$ cat src/rtl/fifo_seq_pkg.sv
// Shared types for the FIFO memory sequencer: memory command codes and controller states.
package fifo_seq_pkg;

   typedef enum logic [1:0] {
      RWC_IDLE   = 2'd0,
      RWC_WRITE  = 2'd1,
      RWC_READ   = 2'd2,
      RWC_BYPASS = 2'd3
   } rwc_e;

   typedef enum logic [2:0] {
      ST_IDLE = 3'd0,
      ST_WR   = 3'd1,
      ST_RD   = 3'd2,
      ST_BYP  = 3'd3,
      ST_OUT  = 3'd4
   } state_e;

endpackage

$ cat src/rtl/fifo_seq_ptr.sv
// Write/read pointers and occupancy for the FIFO memory sequencer.
// Pointers wrap naturally because DEPTH is a power of two.
module fifo_seq_ptr #(
   parameter int DEPTH = 1024,
   parameter int AW    = $clog2(DEPTH)
) (
   input  logic          clk,
   input  logic          rst_n,
   input  logic          inc_wr,
   input  logic          inc_rd,
   output logic [AW-1:0] wr_ptr,
   output logic [AW-1:0] rd_ptr,
   output logic [AW:0]   count,
   output logic          full,
   output logic          empty
);

   localparam logic [AW:0] FULL_CNT = (AW+1)'(DEPTH);

   logic wr_ok;
   logic rd_ok;

   assign full  = (count == FULL_CNT);
   assign empty = (count == '0);
   assign wr_ok = inc_wr && !full;
   assign rd_ok = inc_rd && !empty;

   always_ff @(posedge clk or negedge rst_n) begin
      if (!rst_n) begin
         wr_ptr <= '0;
         rd_ptr <= '0;
         count  <= '0;
      end else begin
         if (wr_ok) wr_ptr <= wr_ptr + 1'b1;
         if (rd_ok) rd_ptr <= rd_ptr + 1'b1;
         case ({wr_ok, rd_ok})
            2'b10:   count <= count + 1'b1;
            2'b01:   count <= count - 1'b1;
            default: count <= count;
         endcase
      end
   end

endmodule

$ cat src/rtl/fifo_mem_sequencer.sv
// FIFO built on an external dual-port memory, one memory command in flight at a time.
// Define FIFO_SEQ_BYPASS_EN to route data arriving at an empty FIFO through the BYP path.
//
// state | meaning
// IDLE  | choose next command (bypass, read, write) or wait
// WR    | write held data at wr_ptr until mem_wready
// RD    | read at rd_ptr until mem_rvalid, capture to out_data
// BYP   | write held data, then read it back at the same address
// OUT   | present out_data until out_ready
import fifo_seq_pkg::*;

module fifo_mem_sequencer #(
   parameter  int WIDTH = 8,
   parameter  int DEPTH = 1024,
   localparam int AW    = $clog2(DEPTH)
) (
   input  logic             clk,
   input  logic             rst_n,
   input  logic [WIDTH-1:0] in_data,
   input  logic             in_valid,
   output logic             in_ready,
   output logic [WIDTH-1:0] out_data,
   output logic             out_valid,
   input  logic             out_ready,
   output logic [1:0]       mem_rwc,
   output logic [AW-1:0]    mem_wa,
   output logic [AW-1:0]    mem_ra,
   output logic [WIDTH-1:0] mem_wdata,
   output logic             mem_wvalid,
   input  logic             mem_wready,
   input  logic [WIDTH-1:0] mem_rdata,
   input  logic             mem_rvalid,
   output logic             mem_rready,
   output logic [AW:0]      count,
   output logic             full,
   output logic             empty
);

   state_e           state, state_nxt;
   rwc_e             rwc;
   logic             byp_wdone, byp_wdone_nxt;
   logic [WIDTH-1:0] hold_data;
   logic [WIDTH-1:0] out_data_q;
   logic             inc_wr, inc_rd;
   logic             capture_in, capture_out;

   fifo_seq_ptr #(.DEPTH(DEPTH), .AW(AW)) u_ptr (
      .clk    (clk),
      .rst_n  (rst_n),
      .inc_wr (inc_wr),
      .inc_rd (inc_rd),
      .wr_ptr (mem_wa),
      .rd_ptr (mem_ra),
      .count  (count),
      .full   (full),
      .empty  (empty)
   );

   assign mem_rwc   = rwc;
   assign mem_wdata = hold_data;
   assign out_data  = out_data_q;

   always_comb begin
      state_nxt     = state;
      byp_wdone_nxt = byp_wdone;
      rwc           = RWC_IDLE;
      inc_wr        = 1'b0;
      inc_rd        = 1'b0;
      capture_in    = 1'b0;
      capture_out   = 1'b0;
      in_ready      = 1'b0;
      out_valid     = 1'b0;
      mem_wvalid    = 1'b0;
      mem_rready    = 1'b0;
      case (state)
         ST_IDLE: begin
`ifdef FIFO_SEQ_BYPASS_EN
            if (empty && in_valid && out_ready) begin
               state_nxt     = ST_BYP;
               capture_in    = 1'b1;
               byp_wdone_nxt = 1'b0;
            end else
`endif
            if (!empty && out_ready) begin
               state_nxt = ST_RD;
            end else if (in_valid && !full) begin
               state_nxt  = ST_WR;
               capture_in = 1'b1;
            end
            in_ready = capture_in;
         end
         ST_WR: begin
            rwc        = RWC_WRITE;
            mem_wvalid = 1'b1;
            if (mem_wready) begin
               inc_wr    = 1'b1;
               state_nxt = ST_IDLE;
            end
         end
         ST_RD: begin
            rwc        = RWC_READ;
            mem_rready = 1'b1;
            if (mem_rvalid) begin
               capture_out = 1'b1;
               inc_rd      = 1'b1;
               state_nxt   = ST_OUT;
            end
         end
         ST_BYP: begin
            // Empty FIFO: wr_ptr == rd_ptr, so the read-back returns the word just written.
            rwc = RWC_BYPASS;
            if (!byp_wdone) begin
               mem_wvalid = 1'b1;
               if (mem_wready) byp_wdone_nxt = 1'b1;
            end else begin
               mem_rready = 1'b1;
               if (mem_rvalid) begin
                  capture_out   = 1'b1;
                  byp_wdone_nxt = 1'b0;
                  state_nxt     = ST_OUT;
               end
            end
         end
         ST_OUT: begin
            out_valid = 1'b1;
            if (out_ready) state_nxt = ST_IDLE;
         end
         default: state_nxt = ST_IDLE;
      endcase
   end

   always_ff @(posedge clk or negedge rst_n) begin
      if (!rst_n) begin
         state      <= ST_IDLE;
         byp_wdone  <= 1'b0;
         hold_data  <= '0;
         out_data_q <= '0;
      end else begin
         state     <= state_nxt;
         byp_wdone <= byp_wdone_nxt;
         if (capture_in)  hold_data  <= in_data;
         if (capture_out) out_data_q <= mem_rdata;
      end
   end

endmodule
$ cat config.mk
export PLATFORM = ihp-sg13g2
export DESIGN_NAME = fifo_mem_sequencer
export DESIGN_NICKNAME = d
export VERILOG_FILES = /design/src/rtl/fifo_seq_pkg.sv /design/src/rtl/fifo_seq_ptr.sv /design/src/rtl/fifo_mem_sequencer.sv
export SDC_FILE = /design/constraint.sdc
export NUM_CORES = 1
export LEC_CHECK = 0
export BUFFER_PORTS_ARGS = -buffer_cell sg13g2_buf_2
export CAP_MARGIN = 15
export CORE_ASPECT_RATIO = 0.6
export CORE_MARGIN = 18
export CORE_UTILIZATION = 52
export CTS_CLUSTER_SIZE = 7
export DETAILED_ROUTE_END_ITERATION = 10
export PLACE_DENSITY = 0.86
export SYNTH_ARGS = -nofsm -noshare
export SYNTH_HDL_FRONTEND = slang
export SYNTH_HIERARCHICAL = 1
export SYNTH_SLANG_ARGS = --single-unit
$ cat constraint.sdc
create_clock -name clk -period 2.1 [get_ports clk]
set_input_delay 0.42 -clock clk [delete_from_list [all_inputs] [get_ports clk]]
set_output_delay 0.42 -clock clk [all_outputs]
set_load 0.005 [all_outputs]
* Word-level counts from Yosys, hierarchy flattened
Cells that the tools add are included.
** Cells by class
- $add $sub $neg :: 4
- Equality and inequality tests :: 11
- Muxes and demuxes :: 25
- Reductions and logical operators :: 10
** Operators with widths (number)
- 11-bit case mux with 2 select lines :: 1
- 10-bit by 1-bit adder with 10-bit output (second input constant) :: 2
- 3-bit two-way mux :: 6
- 3-bit case mux with 5 select lines :: 1
- 1-bit two-way mux :: 13
- 11-bit by 1-bit adder with 11-bit output (second input constant) :: 1
- 11-bit equality test (second input constant) :: 1
- 11-bit zero test :: 1
- 11-bit by 1-bit subtractor with 11-bit output (second input constant) :: 1
- 3-bit by 2-bit equality test with 1-bit output (second input constant) :: 2
- 2-bit != test (second input constant) :: 3
- 1-bit case mux with 2 select lines :: 3
- 2-bit case mux with 3 select lines :: 1
- 1-bit logical AND :: 4
- 4-bit AND reduction :: 1
- 3-bit by 1-bit equality test with 1-bit output (second input constant) :: 1
- 3-bit equality test (second input constant) :: 1
- 3-bit zero test :: 1
- 3-bit != test (second input constant) :: 1
- 2-bit by 1-bit equality test with 1-bit output (second input constant) :: 1
- 2-bit equality test (second input constant) :: 1
- 1-bit zero test :: 2
- 2-bit nonzero test :: 1
** Word-level totals
- Flip-flop bits (word level) :: 51
- Input bits :: 22
- Output and inout bits :: 55
- Logic and storage cells :: 57

* Longest topological paths before layout
Gate-level depths: netlist of run 1.
- Depth after elaboration :: 6
- Mapped depth :: 8
- Depth with buffers taken out :: 8

* By module
Netlist of run 1, hierarchy kept.
** Modules (own cells, without submodules)
- fifo_seq_ptr :: times used 1, cells an instance 149, area each 2832.1 µm², sequential area each 1518.7 µm²
- fifo_mem_sequencer :: times used 1, cells an instance 69, area each 1564.0 µm², sequential area each 979.8 µm²

* Worst setup path before layout of run 1
Ideal clock, no wire load.
- Path type :: input-to-reg
- Start point :: in mem_rvalid
- End point :: reg u_ptr.count[9]
- Library setup time :: 0.124 ns
- Data arrival time :: 1.448 ns
- Required time :: 1.976 ns
- Slack :: 0.528 ns
- Stages on the path :: 8
- Path buffers :: 1
- Cells stage by stage :: nand3b_1 -> nor2_1 -> inv_1 -> a221oi_1 -> buf_4 -> nand4_1 -> a221oi_1 -> xor2_1
** Between the ends
- Cells in the longest elaborated chain, start to end :: 5
- Elaborated cells on any way between the ends :: 7
- Classes of those cells :: 2 x eq/ne; 3 x mux; 2 x reduce/logical
** Ends and longest elaborated chain
- from (decl) :: line fifo_mem_sequencer.sv:32 : input logic mem_rvalid,
- 1-bit two-way mux * :: line fifo_mem_sequencer.sv:103 : if (mem_rvalid) begin
- 1-bit two-way mux * :: line fifo_mem_sequencer.sv:75 : case (state)
- via inc_rd :: line fifo_mem_sequencer.sv:44 : logic inc_wr, inc_rd;
- 1-bit logical AND * :: line fifo_seq_ptr.sv:26 : assign rd_ok = inc_rd && !empty;
- 2-bit by 1-bit equality test with 1-bit output / 2-bit equality test (equally long branches) :: line fifo_seq_ptr.sv:36 : case ({wr_ok, rd_ok})
- 11-bit case mux with 2 select lines / 2-bit nonzero test (equally long branches)
- to (signal assigned) :: line fifo_seq_ptr.sv:37 : 2'b10: count <= count + 1'b1;
- to (signal assigned) :: line fifo_seq_ptr.sv:38 : 2'b01: count <= count - 1'b1;
- to (signal assigned) :: line fifo_seq_ptr.sv:39 : default: count <= count;
- to (decl) :: line fifo_seq_ptr.sv:13 : output logic [AW:0] count,
The timed path passes the listed nets; every way through them passes the cells marked *.
A chain may end at the register's enable or synchronous reset.

* Worst setup path after layout of run 1
- Start point :: reg u_ptr.count[7]
- End point :: out in_ready
** Between the ends
- Cells in the longest elaborated chain, start to end :: 6
- Elaborated cells on any way between the ends :: 9
- Classes of those cells :: 1 x eq/ne; 3 x mux; 5 x reduce/logical
** Ends and longest elaborated chain
- 11-bit equality test :: line fifo_seq_ptr.sv:23 : assign full = (count == FULL_CNT);
- 1-bit zero test :: line fifo_mem_sequencer.sv:86 : end else if (in_valid && !full) begin
- 1-bit logical AND :: line fifo_mem_sequencer.sv:86
- 1-bit two-way mux :: line fifo_mem_sequencer.sv:86
- 1-bit two-way mux * :: line fifo_mem_sequencer.sv:84 : if (!empty && out_ready) begin
- 1-bit two-way mux * :: line fifo_mem_sequencer.sv:75
- to (decl) :: line fifo_mem_sequencer.sv:21 : output logic in_ready,
Every way passes the cells marked *; elsewhere a longest branch is shown, timed or not.

==> out/metrics.yaml, run 1 <==
nets: 344
num_vias: 1888
first_iter_violations: 117
grt.total_usage_pct: 7.60
crit_path_start: "u_ptr/count[7]"
firstDrtPassIters: 4
htreeDepth: 3
rows: 18
drtAntennaViolNets: 0
numClockSinks: 51
synth_mux_area_share_pct: 6.60
cts_resized: 0
grt_setup_unrepaired: "no"
fill_cells: 398
fin_crit_ps: 1850
dieArea_um2: 16600
io_buffers: 76
path_depth: 7
mostFrequentLayoutCells: "76 x buf_2, 51 x dfrbpq_1, 25 x xnor2_1"
wl_per_cell_um: 27.0
synth_seq_cells: 51
reg2reg_from: "state[1]"
initial_utilization_pct: 54.7
gr-total-overflow: 0
postCtsSetupBuffers: 0
place.gp.congestion: 0.488
syn_avg_cell_area_um2: 20.2
ys_seq_area_share_pct: 56.8
grt_pass1_wl_um: 13600
timing.fmax_mhz: 541
fin_cells: 325
grt_max_degree: 9
slowest_delay_ps: 320
synth_comb_area_leader: "simple AND/OR/NAND/NOR gates"
synth_compound_area_share_pct: 4.78
clock_skew_ps: 5.32
fin_crit_sh_pct: 88.0
powerDensity_nw_per_um2: 622
clk_pin_slew_worst_paths_ps: 50
areaGrowthSynthToFinish_pct: 21.4
hold_path_class: "register to register"
tns_ps: 0
die_width_um: 155
status: "finished, final reports clean"
r2r_cells: 7
setup_viol: 0
slowest_stage: "nor4_2"
leakage_uw: 0.200
tightest_slew_ps: 305
worstPathRequired_ps: 1680
io_pins: 77
final_layout_size_suffix_gt1_share_pct: 27.1
cts_max_path_buffers: 2
cp_max_fo: 7
total_power_uw: 3320
post-route-worst-setup-slack_ps: 252
antenna_found_initial: 0
final_common_cell: "buf_2"
crit_buf_inv: 3
clkLatencyLatePin_ps: 240
slew_headroom_pct: 87.9
numCtsBuffers: 9
ir_worst_vdd_mv: 12.6
first_global_vias: 2018
hold_depth: 1
path_delay_family: "simple AND/OR/NAND/NOR gates"
die_h_um: 107
synth_cells: 218
finalHoldViolCount: 0
reg2reg_to: "u_ptr/count[9]"
diodes: 0
worstPathArrival_ps: 1430
drv_fanout: 0
rrSetupSlack_ps: 410
dpl_worst_slack_ps: 238
core-area_um2: 8030
drv_slew: 0
syn-num-nets: 240
tap_cells: 0
cp_cell_sequence: "nor4_2, nand3_1, inv_1, nand2b_1, nand3_1, inv_1, buf_2"
crit_type: "register to output port"
ys.warnings.count: 4
numPlacedInstances: 311
critPathLaunchType: "register"
netlist_area_um2: 4400
yosysUniqueCellTypes: 29
hold_buffers: 0
synthXorXnorAreaFrac_pct: 10.2
endpoint_kind: "output port"
synthFlopType: "dfrbpq_1"
crit_path_end: "in_ready"
yosys.area_share.simple_pct: 18.8
drv_cap: 0
via_per_inst: 5.81
dpl.hpwl_um: 7270
cts_tree: "done"
drcViolationCount: 0
cts-root-buf: "buf_4"
drt-total-wl_um: 8770
==> layer usage <==
metal / up-vias / wire [um] / global-route usage (%)
Metal5: - / 0 / 0
Metal3: 45 / 4190 / 12.4
Metal1: 1009 / - / -
Metal4: 0 / 196 / 0
Metal2: 834 / 4380 / 18.9
==> power breakdown <==
part	switching [uW]	internal, uW	total (uW)
Combinational	424	505	929
Clock	207	165	372
Sequential	215	1800	2020
Total	847	2470	3320
==> per-stage QoR <==
step,util [%],hold WS (ps),area [um^2]
2_1_floorplan,-,268,4400
4_1_cts,66.4,285,5340
3_3_place_gp,64.5,271,5180
5_1_grt,66.4,297,5340
6_report,66.4,280,5340
3_5_place_dp,64.5,272,5180
==> cell type report <==
cell class / count / area [um^2] / share of cell area [%]
repair buffers: 97 / 842 / 15.8
flip-flops and latches: 51 / 2500 / 46.8
inverters: 11 / 59.9 / 1.12
clock buffers: 9 / 131 / 2.45
multi-input cells: 152 / 1780 / 33.3
clock inverters: 5 / 27.2 / 0.510
==> kinds of logic after synthesis <==
kind of cell,after synthesis
flip-flops,51
AO/OA/AOI/OAI,19
XOR/XNOR,31
AND/OR/NAND/NOR,86
multiplexers,16
buffers and inverters,15
==> registers in the layout, indices dropped and copies added, names as in the netlist <==
register and count:
u_ptr/count 11, u_ptr/rd_ptr 10, u_ptr/wr_ptr 10, mem_wdata 8, out_data 8, state 3
byp_wdone 1
==> how the worst min path moves through the flow <==
stage,startpoint,to
after floorplan,u_ptr/rd_ptr[9],u_ptr/rd_ptr[9]
after global placement,u_ptr/wr_ptr[9],u_ptr/wr_ptr[9]
after detailed placement,u_ptr/rd_ptr[9],u_ptr/rd_ptr[9]
after CTS,u_ptr/rd_ptr[9],u_ptr/rd_ptr[9]
after global routing,u_ptr/rd_ptr[9],u_ptr/rd_ptr[9]
final,u_ptr/rd_ptr[9],u_ptr/rd_ptr[9]
==> synthesized netlist by cell type, types with 8 or more instances <==
| cell | count | area (um^2) |
|---|---|---|
| xnor2_1 | 25 | 363 |
| mux2_1 | 16 | 290 |
| inv_1 | 11 | 59.9 |
| dfrbpq_1 | 51 | 2500 |
| and2_1 | 9 | 81.6 |
| nand2b_1 | 8 | 72.6 |
| nor2_1 | 10 | 72.6 |
| nand3_1 | 15 | 136 |
| nand2_1 | 9 | 65.3 |
| nand4_1 | 8 | 87.1 |
Note: power is estimated with default switching activity, not from simulation.
==> run 2: changes to the inputs <==
--- a/config.mk
+++ b/config.mk
@@ -9,10 +9,12 @@
 export CAP_MARGIN = 15
 export CORE_ASPECT_RATIO = 0.6
 export CORE_MARGIN = 18
-export CORE_UTILIZATION = 52
+export CORE_UTILIZATION = 53
+export CTS_BUF_LIST = sg13g2_buf_8
+export CTS_CLUSTER_DIAMETER = 100
 export CTS_CLUSTER_SIZE = 7
 export DETAILED_ROUTE_END_ITERATION = 10
-export PLACE_DENSITY = 0.86
+export PLACE_DENSITY = 0.87
 export SYNTH_ARGS = -nofsm -noshare
 export SYNTH_HDL_FRONTEND = slang
 export SYNTH_HIERARCHICAL = 1
==> run 2 against run 1 <==
Net effect: critical path depth up 3; combinational power about the same; hold slack worse by 2.6 ps; routed wire length decreased by 4.1%; first-iteration DRC count increased by 5.1%; sequential cell count did not move; global-route usage is 0.19 points lower; design area up 1.2%; power increased by 5.8%; critical endpoint is now u_ptr/count[1]; via count grew 1.4%; count of clock-buffer cells in the layout did not move.
==> out/metrics.yaml, run 2 (same netlist as run 1, synthesis figures left out) <==
status: "finished, final reports clean"
hold_buffers: 0
setup_viol: 0
clkLatencyLatePin_ps: 180
postCtsSetupBuffers: 0
cts-root-buf: "buf_8"
numPlacedInstances: 308
cts_tree: "done"
rows: 18
clock_skew_ps: 2.91
first_global_vias: 2045
fill_cells: 392
cts_resized: 0
hold_depth: 1
numClockSinks: 51
wl_per_cell_um: 26.1
firstDrtPassIters: 4
ir_worst_vdd_mv: 5.21
worstPathArrival_ps: 1780
powerDensity_nw_per_um2: 651
dpl.hpwl_um: 6720
cp_max_fo: 7
fin_crit_ps: 1730
htreeDepth: 3
num_vias: 1914
worstPathRequired_ps: 2150
io_pins: 77
antenna_found_initial: 0
hold_path_class: "register to register"
dieArea_um2: 16400
total_power_uw: 3510
drtAntennaViolNets: 0
r2r_cells: 9
nets: 341
critPathLaunchType: "input pin"
diodes: 0
drcViolationCount: 0
first_iter_violations: 123
grt_pass1_wl_um: 13400
final_layout_size_suffix_gt1_share_pct: 27.6
rrSetupSlack_ps: 410
gr-total-overflow: 0
drt-total-wl_um: 8410
reg2reg_from: "state[1]"
fin_crit_sh_pct: 82.3
numCtsBuffers: 9
grt.total_usage_pct: 7.41
finalHoldViolCount: 0
clk_pin_slew_worst_paths_ps: 30
crit_type: "input pin to register"
leakage_uw: 0.193
mostFrequentLayoutCells: "77 x buf_2, 51 x dfrbpq_1, 25 x xnor2_1"
grt_setup_unrepaired: "no"
die_width_um: 154
tightest_slew_ps: 340
timing.fmax_mhz: 578
grt_max_degree: 9
core-area_um2: 7970
drv_fanout: 0
drv_cap: 0
tap_cells: 0
cts_max_path_buffers: 2
endpoint_kind: "register"
holdCritStartpoint: "u_ptr/rd_ptr[9]"
die_h_um: 107
regMostFlops: "u_ptr/count"
drv_slew: 0
areaGrowthSynthToFinish_pct: 22.8
place.gp.congestion: 0.502
min_to: "u_ptr/rd_ptr[9]"
final_common_cell: "buf_2"
largest_register_ffs: 11
fin_cells: 322
slew_headroom_pct: 86.5
tns_ps: 0
reg_top3: "u_ptr/count x11, u_ptr/rd_ptr x10, u_ptr/wr_ptr x10"
reg2reg_to: "u_ptr/count[1]"
via_per_inst: 5.94
io_buffers: 76
initial_utilization_pct: 55.2
## run 2: cell count changes in the layout (fill, tap and decap cells not counted), sizes merged
| cell | previous run | this run |
|---|---|---|
| buf | 106 | 103 |
## run 2: cell type report
type / instances / area [um^2] / share of cell area, %
clock buffer: 9 / 212 / 3.93
clock inverter: 5 / 27.2 / 0.504
inverter: 11 / 59.9 / 1.11
multi-input combinational: 152 / 1780 / 32.9
sequential: 51 / 2500 / 46.3
timing repair buffer: 94 / 822 / 15.2
## run 2: worst max-delay path, stage by stage
cell and delay, ps:
buf_2 70, nand3b_1 150, nor2_1 260, inv_1 150
a221oi_1 150, buf_1 190, buf_1 120, and2_1 100
a21oi_1 50, xnor2_1 130
## run 2: power breakdown
group          switching, uW  total, uW  internal (uW)
Combinational            420        926            506
Clock                    239        562            322
Sequential               215       2020           1810
Total                    875       3510           2640
## run 2: metal layers
layer / vias up / routed length, um / global-route usage, %
Metal1: 1002 / - / -
Metal2: 887 / 4320 / 17.8
Metal3: 25 / 3990 / 12.5
Metal4: 0 / 100 / 0.0891
Metal5: - / 0 / 0
## run 2: stage by stage
stage | setup slack [ps] | hold WS [ps] | instance area (um^2) | utilization, %
2_1_floorplan | 528 | 268 | 4400 | -
3_3_place_gp | 328 | 270 | 5160 | 64.7
3_5_place_dp | 228 | 272 | 5160 | 64.7
4_1_cts | 361 | 280 | 5400 | 67.7
5_1_grt | 201 | 302 | 5400 | 67.7
6_report | 371 | 278 | 5400 | 67.7
## run 2: how the worst max path moves through the flow
stage | cells past startpoint | endpoint | from
after global routing | 7 | in_ready | u_ptr/count[7]
after CTS | 7 | in_ready | u_ptr/count[7]
after detailed placement | 10 | u_ptr/count[1] | mem_rvalid
after global placement | 10 | u_ptr/count[1] | mem_rvalid
after floorplan | 8 | u_ptr/count[9] | mem_rvalid
final | 10 | u_ptr/count[1] | mem_rvalid
